--- src/rtl/clock_select_ctrl_pkg.sv ---
// Shared definitions for the clock select controller: FSM state encoding,
// parameter defaults, select encoding and the wait-timer compare helper.
package clock_select_ctrl_pkg;

    // Controller states; IDLE is the only state that accepts a request.
    typedef enum logic [1:0] {
        ST_IDLE         = 2'd0,
        ST_ISSUE        = 2'd1,
        ST_WAIT_ASSERT  = 2'd2,
        ST_WAIT_RELEASE = 2'd3
    } state_e;

    // Default synchronizer depth for the selector reset feedback.
    localparam int SYNC_STAGES_DEF = 2;

    // Default wait-state cycle limit.
    localparam int TIMEOUT_DEF = 255;

    // Width of the wait timer; TIMEOUT must fit in it.
    localparam int TIMER_W = 8;

    // Select encoding shared with the clock selector.
    localparam logic SEL_A = 1'b1;
    localparam logic SEL_B = 1'b0;

    // True when the incremented wait timer has reached the limit.
    function automatic logic timer_hit(input logic [TIMER_W-1:0] count,
                                       input logic [TIMER_W-1:0] limit);
        return (count == limit);
    endfunction

endpackage

--- src/rtl/clock_select_ctrl_sel_rst_sync.sv ---
// Synchronizer for the selector's active-low output reset. SEL_RST is
// asynchronous to CLK; the chain is cleared to 0 (reset asserted) by RST_N.
module sel_rst_sync
    import clock_select_ctrl_pkg::*;
#(
    parameter int SYNC_STAGES = SYNC_STAGES_DEF
) (
    input  logic CLK,
    input  logic RST_N,
    input  logic SEL_RST,
    output logic SEL_RST_SYNC
);

    logic [SYNC_STAGES-1:0] sync_r;

    // Shift the raw selector reset level through the synchronizer chain.
    always_ff @(posedge CLK or negedge RST_N) begin
        if (!RST_N) begin
            sync_r <= {SYNC_STAGES{1'b0}};
        end else begin
            sync_r <= {sync_r[SYNC_STAGES-2:0], SEL_RST};
        end
    end

    assign SEL_RST_SYNC = sync_r[SYNC_STAGES-1];

endmodule

--- src/rtl/clock_select_ctrl.sv ---
// Clock select controller. Accepts a switch request, loads SELECT into the
// clock selector with a one-cycle SELECT_ENABLE, then follows the selector's
// output reset (assert, then release) to confirm the switch. A wait that
// exceeds TIMEOUT cycles ends with an ERROR pulse instead of a hang.
module clock_select_ctrl
    import clock_select_ctrl_pkg::*;
#(
    parameter int SYNC_STAGES = SYNC_STAGES_DEF,
    parameter int TIMEOUT     = TIMEOUT_DEF
) (
    input  logic CLK,
    input  logic RST_N,
    input  logic REQ_VALID,
    input  logic REQ_SEL,
    output logic REQ_READY,
    output logic SELECT,
    output logic SELECT_ENABLE,
    input  logic SEL_RST,
    output logic CUR_SEL,
    output logic BUSY,
    output logic DONE,
    output logic ERROR
);

    localparam logic [TIMER_W-1:0] TIMEOUT_C = TIMER_W'(TIMEOUT);

    state_e               state_r;
    state_e               state_s;
    logic                 target_r;
    logic                 target_s;
    logic                 select_r;
    logic                 select_s;
    logic                 sel_en_r;
    logic                 sel_en_s;
    logic                 cur_sel_r;
    logic                 cur_sel_s;
    logic                 done_r;
    logic                 done_s;
    logic                 error_r;
    logic                 error_s;
    logic [TIMER_W-1:0]   timer_r;
    logic [TIMER_W-1:0]   timer_s;
    logic [TIMER_W-1:0]   timer_inc_s;
    logic                 sel_rst_sync_s;

    // Selector reset feedback brought into the CLK domain.
    sel_rst_sync #(
        .SYNC_STAGES (SYNC_STAGES)
    ) u_sel_rst_sync (
        .CLK          (CLK),
        .RST_N        (RST_N),
        .SEL_RST      (SEL_RST),
        .SEL_RST_SYNC (sel_rst_sync_s)
    );

    assign timer_inc_s = timer_r + 8'd1;

    // Next-state and next-output decode; outputs are registered below so
    // DONE/ERROR/SELECT_ENABLE never depend combinationally on SEL_RST.
    always_comb begin
        state_s   = state_r;
        target_s  = target_r;
        select_s  = select_r;
        sel_en_s  = 1'b0;
        cur_sel_s = cur_sel_r;
        done_s    = 1'b0;
        error_s   = 1'b0;
        timer_s   = timer_r;

        case (state_r)
            ST_IDLE: begin
                timer_s = 8'd0;
                if (REQ_VALID) begin
                    if (REQ_SEL == cur_sel_r) begin
                        // Already on the requested clock: complete at once.
                        done_s = 1'b1;
                    end else begin
                        // SELECT changes only here, together with the enable
                        // strobe that the ISSUE cycle presents.
                        target_s = REQ_SEL;
                        select_s = REQ_SEL;
                        sel_en_s = 1'b1;
                        state_s  = ST_ISSUE;
                    end
                end else begin
                    state_s = ST_IDLE;
                end
            end

            ST_ISSUE: begin
                timer_s = 8'd0;
                state_s = ST_WAIT_ASSERT;
            end

            ST_WAIT_ASSERT: begin
                if (!sel_rst_sync_s) begin
                    timer_s = 8'd0;
                    state_s = ST_WAIT_RELEASE;
                end else if (timer_hit(timer_inc_s, TIMEOUT_C)) begin
                    // The selector already latched SELECT, so track it anyway.
                    error_s   = 1'b1;
                    cur_sel_s = target_r;
                    timer_s   = 8'd0;
                    state_s   = ST_IDLE;
                end else begin
                    timer_s = timer_inc_s;
                end
            end

            ST_WAIT_RELEASE: begin
                if (sel_rst_sync_s) begin
                    done_s    = 1'b1;
                    cur_sel_s = target_r;
                    timer_s   = 8'd0;
                    state_s   = ST_IDLE;
                end else if (timer_hit(timer_inc_s, TIMEOUT_C)) begin
                    error_s   = 1'b1;
                    cur_sel_s = target_r;
                    timer_s   = 8'd0;
                    state_s   = ST_IDLE;
                end else begin
                    timer_s = timer_inc_s;
                end
            end

            default: begin
                timer_s = 8'd0;
                state_s = ST_IDLE;
            end
        endcase
    end

    // State, timer and registered outputs; reset matches the selector's
    // own reset choice of the B clock.
    always_ff @(posedge CLK or negedge RST_N) begin
        if (!RST_N) begin
            state_r   <= ST_IDLE;
            target_r  <= SEL_B;
            select_r  <= SEL_B;
            sel_en_r  <= 1'b0;
            cur_sel_r <= SEL_B;
            done_r    <= 1'b0;
            error_r   <= 1'b0;
            timer_r   <= 8'd0;
        end else begin
            state_r   <= state_s;
            target_r  <= target_s;
            select_r  <= select_s;
            sel_en_r  <= sel_en_s;
            cur_sel_r <= cur_sel_s;
            done_r    <= done_s;
            error_r   <= error_s;
            timer_r   <= timer_s;
        end
    end

    assign REQ_READY     = (state_r == ST_IDLE);
    assign BUSY          = (state_r != ST_IDLE);
    assign SELECT        = select_r;
    assign SELECT_ENABLE = sel_en_r;
    assign CUR_SEL       = cur_sel_r;
    assign DONE          = done_r;
    assign ERROR         = error_r;

endmodule

--- config.mk ---
export PLATFORM = asap7
export DESIGN_NAME = clock_select_ctrl
export DESIGN_NICKNAME = d
export VERILOG_FILES = /design/src/rtl/clock_select_ctrl_pkg.sv /design/src/rtl/clock_select_ctrl_sel_rst_sync.sv /design/src/rtl/clock_select_ctrl.sv
export SDC_FILE = /design/constraint.sdc
export NUM_CORES = 1
export LEC_CHECK = 0
export ABC_AREA = 1
export BUFFER_PORTS_ARGS = -buffer_cell BUFx2_ASAP7_75t_R
export CORE_UTILIZATION = 43
export CORNER = BC
export CTS_BUF_LIST = BUFx8_ASAP7_75t_R
export CTS_CLUSTER_DIAMETER = 40
export DETAILED_ROUTE_END_ITERATION = 6
export GPL_TIMING_DRIVEN = 0
export PLACE_DENSITY_LB_ADDON = 0.15
export SLEW_MARGIN = 20
export SYNTH_ARGS = -nofsm -noshare
export SYNTH_HDL_FRONTEND = slang
export SYNTH_SLANG_ARGS = --single-unit
--- constraint.sdc ---
# times in ps, capacitances in fF
create_clock -name CLK -period 240 [get_ports CLK]
set_input_delay 24 -clock CLK [delete_from_list [all_inputs] [get_ports CLK]]
set_output_delay 24 -clock CLK [all_outputs]
set_load 5 [all_outputs]
==> results of run 1 <==
==> metrics by stage <==
step / hold slack [ps] / instances / area, um^2 / util, % / setup WS [ps]
final: 1.56 / 185 / 18.8 / 55.8 / 35.8
after global routing: 1.28 / 185 / 18.8 / 55.8 / 27.7
after CTS: 1.42 / 185 / 18.8 / 55.8 / 36.1
after detailed placement: 25.6 / 179 / 18.1 / 53.7 / 37.3
after global placement: 25.3 / 179 / 18.1 / 53.7 / 40.3
after floorplan: 7.10 / 126 / 16.1 / - / 48.7
==> cell families (layout without fill, tap and decap cells) <==
logic type / count (synthesis) / count (layout) / synth area share [%]
compound gates: 18 / 18 / 13.1
xor+xnor: 6 / 6 / 6.27
buf+inv: 26 / 43 / 9.40
flops: 17 / 17 / 42.0
other cells: 1 / 17 / 0.285
simple gates: 42 / 42 / 29.0
==> flip-flops by register name, indices dropped and copies added (netlist names) <==
signal                 count
DONE                       1
u_sel_rst_sync.sync_r      2
SELECT                     1
state_r                    2
SELECT_ENABLE              1
CUR_SEL                    1
ERROR                      1
timer_r                    8
==> power groups by stage <==
stage	Combinational, mW	Clock (mW)	Sequential, mW
floorplan	0.207	0	0.130
global placement	0.238	0	0.131
detailed placement	0.241	0	0.132
CTS	0.242	0.0947	0.130
global route	0.251	0.0972	0.131
finish	0.240	0.0928	0.130
==> what timing repair did <==
| action | in CTS | in global routing |
|---|---|---|
| hold endpoints to repair | 18 | 0 |
| hold buffers | 2 | 0 |
| endpoints found under the setup margin | 0 | 0 |
==> worst max path at each step <==
stage                     startpoint    endpoint  cells past startpoint
after floorplan           timer_r[4]  timer_r[7]                      8
after global placement    timer_r[4]  timer_r[7]                      8
after detailed placement  timer_r[4]  timer_r[7]                      8
after CTS                 timer_r[4]  timer_r[7]                      8
after global routing      timer_r[4]  timer_r[7]                      8
final                     timer_r[4]  timer_r[7]                      8
==> final cells by class <==
type | instances | share of cell area (%)
Multi-Input combinational cell | 66 | 39.5
Sequential cell | 17 | 34.3
Tap cell | 42 | 6.52
Timing Repair Buffer | 13 | 5.04
Inverter | 21 | 4.89
Tie cell | 17 | 3.96
Clock buffer | 3 | 2.79
Buffer | 5 | 2.79
Clock inverter | 1 | 0.233
==> cell usage in the layout (no fill, tap or decap) <==
cell         count
XNOR2x2          2
AOI21x1          6
NOR2x2           1
TIEHIx1         17
AND2x2           3
AND3x1           2
NAND2x1          7
NAND3x1          4
OAI21x1          7
BUFx3            1
XOR2x2           4
INVx1           22
BUFx6f           2
AOI22x1          1
BUFx8            3
NOR3x1           5
DFFASRHQNx1     17
AO21x1           4
BUFx2           15
NOR2x1          19
NAND2x2          1
==> synth_stat cells (all sizes together) <==
master     instances  area share, %
AND2               3            1.7
AND3               2            1.1
AO21               4            2.3
AOI21              6            4.6
AOI22              1           0.95
BUF                5            3.4
DFFASRHQN         17             42
INV               21            6.0
NAND2              8            4.9
NAND3              4            4.2
NOR2              20             12
NOR3               5            5.2
OAI21              7            5.3
TIEHI              1           0.28
XNOR2              2            2.1
XOR2               4            4.2
==> per-layer routing <==
| metal | vias up | share of wire (%) |
|---|---|---|
| M1 | 381 | - |
| M3 | 34 | 49 |
| M4 | 8 | 7.4 |
| M6 | 0 | 0 |
| M7 | - | 0 |
| M2 | 494 | 41 |
| M5 | 0 | 2.3 |
==> worst reg2reg max path: cells and delay by family, from the launching register on <==
family                 cells  stage delay (ps)
flip-flops                 1               56
AND/OR/NAND/NOR            4               72
buffers and inverters      1               17
AO/OA/AOI/OAI              3               46
==> impl_metrics.json, run 1 <==
{
  "clockPowerShare_pct": 20.0,
  "diodes": 0,
  "p_per_area_nw_per_um2": 24600,
  "grt_overflow_total": 0,
  "p_seq_share_pct": 28.2,
  "ioPinCount": 12,
  "cts.sinks": 17,
  "m2_usage_pct": 10.5,
  "cp_max_fo": 8,
  "ctsLongestPathBuffers": 2,
  "ys_seq_elements": 17,
  "firstDrtPassIters": 2,
  "vias": 917,
  "cts.clk_slew.worst_paths_ps": 11,
  "crit_arrival_ps": 224,
  "cp_cell_sequence": "NOR2x1 > NAND2x1 > NOR2x1 > NAND2x1 > AOI21x1 > AO21x1 > BUFx6f > AOI21x1",
  "busiest_layer": "M2",
  "core_area_um2": 33.7,
  "postCtsSetupRepairBufs": 0,
  "dp_hpwl_um": 181,
  "wl_per_cell_um": 1.17,
  "r2r-end": "timer_r[7]",
  "switchingPower_mw": 0.194,
  "min_to": "u_sel_rst_sync.sync_r[0]",
  "ys_types": 20,
  "cts_tree": "built",
  "ir_worst_vdd_v": 0.00391,
  "final_nets": 149,
  "grt_pass1_vias": 856,
  "path_delay_family": "simple AND/OR/NAND/NOR gates",
  "syn_area_um2": 15.4,
  "hp-start": "SEL_RST",
  "end_kind": "flop",
  "dieHeight_um": 7.98,
  "dieArea_um2": 63.6,
  "finalSetupViolCount": 0,
  "finalHoldViolCount": 0,
  "routed_via_density": 4.96,
  "wl_m2_um": 88,
  "critPathBufInv": 1,
  "r2r_cells": 8,
  "grt_pass1_wl_um": 367,
  "status": "finished clean",
  "r2r_start": "timer_r[4]",
  "fin_setup_tns_ps": 0,
  "total_power_mw": 0.463,
  "cpPeakStageDelay_ps": 56,
  "path_class": "reg -> reg",
  "critPathSlowestCell": "DFFASRHQNx1",
  "rsz0062_at_grt": "no",
  "max_slew_margin_pct": 83.4,
  "routed-wl-m3_um": 107,
  "drtAntennaViolNets": 0,
  "cts_resized": 0,
  "period_minus_slack_ps": 204,
  "hp-class": "in -> reg",
  "io_buffers": 11,
  "maxSlewViolCount": 0,
  "htree_levels": 1,
  "cts_buffers": 3,
  "syn_area_per_cell_um2": 0.140,
  "rows": 21,
  "drive_gt1_share_pct": 22.4,
  "drt_iter0_drc": 4,
  "grt_use_m3_pct": 9.33,
  "max_slew.worst_pin.slew_ps": 53.0,
  "dieWidth_um": 7.98,
  "ys_seq_area_share_pct": 42.0,
  "hold_path_depth": 2,
  "final.period_utilization_pct": 85.1,
  "drv_cap": 0,
  "nFillCells": 190,
  "comb_power_share_pct": 51.8,
  "wl_m4_um": 16,
  "max_freq_ghz": 4.90,
  "ys_warn_count": 1,
  "netlist_instances": 110,
  "wl_um": 217,
  "worstSetupStartpointType": "flop",
  "cp.required_ps": 260,
  "grt_max_degree": 18,
  "regArea_um2": 6.44,
  "start_util_pct": 45.6,
  "leakage_nw": 8.24,
  "p_int_mw": 0.268,
  "multi_input_area_um2": 7.42,
  "gp_congestion": 0.480,
  "clockRootBuffer": "BUFx8",
  "grt_usage_pct": 4.73,
  "drc": 0,
  "p_sw_share_pct": 42.0,
  "syn2layout_area_growth_pct": 22.4,
  "r2r_slack_ps": 36,
  "finClkSkew_ps": 1.43,
  "clock_latency_ps": 33,
  "grt_util_m4_pct": 1.71
}
Note: power is estimated with default switching activity, not from simulation.
==> run 2: changes to the inputs <==
==> constraint.sdc (replaced) <==
# times in ps, capacitances in fF
create_clock -name CLK -period 225 [get_ports CLK]
set_input_delay 45 -clock CLK [delete_from_list [all_inputs] [get_ports CLK]]
set_output_delay 45 -clock CLK [all_outputs]
set_load 5 [all_outputs]
==> run 2 against run 1 <==
Die area stayed put; clock power grew 6.5%; cell count fell by 1.1%; fmax did not move; worst setup slack lost 15 ps; critical path type unchanged; largest power group unchanged.
==> impl_metrics.json, run 2 (synthesized netlist as in run 1, its figures left out) <==
{
  "status": "finished clean",
  "largest_reg_flops": 8,
  "wl_um": 216,
  "cp_max_fo": 8,
  "core_area_um2": 33.7,
  "final_nets": 147,
  "worstSetupStartpointType": "flop",
  "drt_iter0_drc": 7,
  "ctsLongestPathBuffers": 2,
  "clock_latency_ps": 33,
  "grt_pass1_vias": 846,
  "dieHeight_um": 7.98,
  "finClkSkew_ps": 1.44,
  "cts_tree": "built",
  "rsz0062_at_grt": "no",
  "firstDrtPassIters": 2,
  "critPathBufInv": 1,
  "p_int_mw": 0.286,
  "diodes": 0,
  "routed_via_density": 4.98,
  "cp.required_ps": 245,
  "wl_m2_um": 89,
  "maxSlewViolCount": 0,
  "p_sw_share_pct": 42.0,
  "finalHoldViolCount": 0,
  "grt_usage_pct": 4.68,
  "wl_m4_um": 15,
  "cpPeakStageDelay_ps": 56,
  "period_minus_slack_ps": 204,
  "max_freq_ghz": 4.90,
  "p_per_area_nw_per_um2": 26400,
  "cts_resized": 0,
  "critPathSlowestCell": "DFFASRHQNx1",
  "finalWorstSetupSlack_ps": 20.8,
  "clockRootBuffer": "BUFx8",
  "wl_per_cell_um": 1.18,
  "grt_max_degree": 18,
  "largest_register": "timer_r",
  "pre_cts_slack_ps": 22.3,
  "postCtsSetupRepairBufs": 0,
  "dieWidth_um": 7.98,
  "r2r_cells": 8,
  "ioPinCount": 12,
  "drv_cap": 0,
  "drtAntennaViolNets": 0,
  "fin_setup_tns_ps": 0,
  "hp-class": "in -> reg",
  "p_seq_share_pct": 28.2,
  "cts.sinks": 17,
  "finalSetupViolCount": 0,
  "cp_cell_sequence": "NOR2x1 > NAND2x1 > NOR2x1 > NAND2x1 > AOI21x1 > AO21x1 > BUFx6f > AOI21x1",
  "final_common_cell": "INVx1",
  "drc": 0,
  "drive_gt1_share_pct": 21.3,
  "path_class": "reg -> reg",
  "ir_worst_vdd_v": 0.00417,
  "final_cell_mix": "22 x INVx1, 19 x NOR2x1, 17 x DFFASRHQNx1, 17 x TIEHIx1, 13 x BUFx2",
  "grt_overflow_total": 0,
  "routed-wl-m3_um": 106,
  "rows": 21,
  "final.period_utilization_pct": 90.7,
  "dieArea_um2": 63.6,
  "end_kind": "flop",
  "cts.clk_slew.worst_paths_ps": 11,
  "top_regs": "timer_r (8), state_r (2), u_sel_rst_sync.sync_r (2)",
  "vias": 912,
  "io_buffers": 11,
  "clockPowerShare_pct": 20.1,
  "nFillCells": 190,
  "max_slew_margin_pct": 83.5,
  "hold_path_depth": 1,
  "syn2layout_area_growth_pct": 21.5,
  "cp.depth": 8,
  "start_util_pct": 45.6,
  "gp_congestion": 0.480,
  "comb_power_share_pct": 51.7,
  "htree_levels": 1,
  "postCtsHoldBufs": 0,
  "switchingPower_mw": 0.207,
  "leakage_nw": 8.15,
  "dp_hpwl_um": 181,
  "path_delay_family": "simple AND/OR/NAND/NOR gates",
  "cts_buffers": 3,
  "crit_arrival_ps": 224,
  "grt_pass1_wl_um": 361,
  "max_slew.worst_pin.slew_ps": 52.9
}
-- run 2: changes by cell type in the layout (fill, tap and decap cells not counted), sizes merged --
| cell | previous run | this run |
|---|---|---|
| BUF | 21 | 19 |
-- run 2: power groups by stage --
stage                     combinational [mW]  sequential, mW  clock, mW
after floorplan                        0.221           0.139          0
after global routing                   0.267           0.140      0.104
after detailed placement               0.257           0.141          0
after CTS                              0.257           0.139      0.101
final                                  0.255           0.139     0.0988
after global placement                 0.254           0.140          0
-- run 2: final timing paths --
| check | startpoint | to | slack (ps) |
|---|---|---|---|
| worst max-delay path | timer_r[4] | timer_r[7] | 21 |
| worst max register to register | timer_r[4] | timer_r[7] | 21 |
| min in group asynchronous | RST_N | DONE | 17 |
| worst min-delay path | SEL_RST | u_sel_rst_sync.sync_r[0] | 11 |
| max in group asynchronous | RST_N | timer_r[6] | 198 |
| worst min register to register | u_sel_rst_sync.sync_r[0] | u_sel_rst_sync.sync_r[1] | 33 |
-- run 2: through the flow --
stage | hold slack [ps] | util [%] | cells | power, mW | area [um^2]
floorplan | 28.1 | - | 126 | 0.360 | 16.1
global placement | 31.9 | 53.7 | 179 | 0.394 | 18.1
detailed placement | 32.4 | 53.7 | 179 | 0.398 | 18.1
CTS | 10.6 | 55.4 | 183 | 0.497 | 18.6
global route | 10.1 | 55.4 | 183 | 0.510 | 18.6
finish | 10.7 | 55.4 | 183 | 0.492 | 18.6
-- run 2: metal layers --
layer,vias to the layer above,part of all wire (%),GRT usage [%]
M2,493,41,10.5
M4,8,6.9,1.71
M6,0,0,0
M5,0,2.3,1.80
M3,34,49,9.12
M7,-,0,0
M1,377,-,-
-- run 2: layout make-up --
| type | count | area [um^2] | area share (%) |
|---|---|---|---|
| tie | 17 | 0.744 | 3.99 |
| tap | 42 | 1.22 | 6.57 |
| buffer | 5 | 0.525 | 2.81 |
| sequential | 17 | 6.44 | 34.6 |
| multi-input combinational | 66 | 7.42 | 39.8 |
| clock inverter | 1 | 0.0437 | 0.235 |
| inverter | 21 | 0.919 | 4.93 |
| clock buffer | 3 | 0.525 | 2.81 |
| timing repair buffer | 11 | 0.802 | 4.30 |
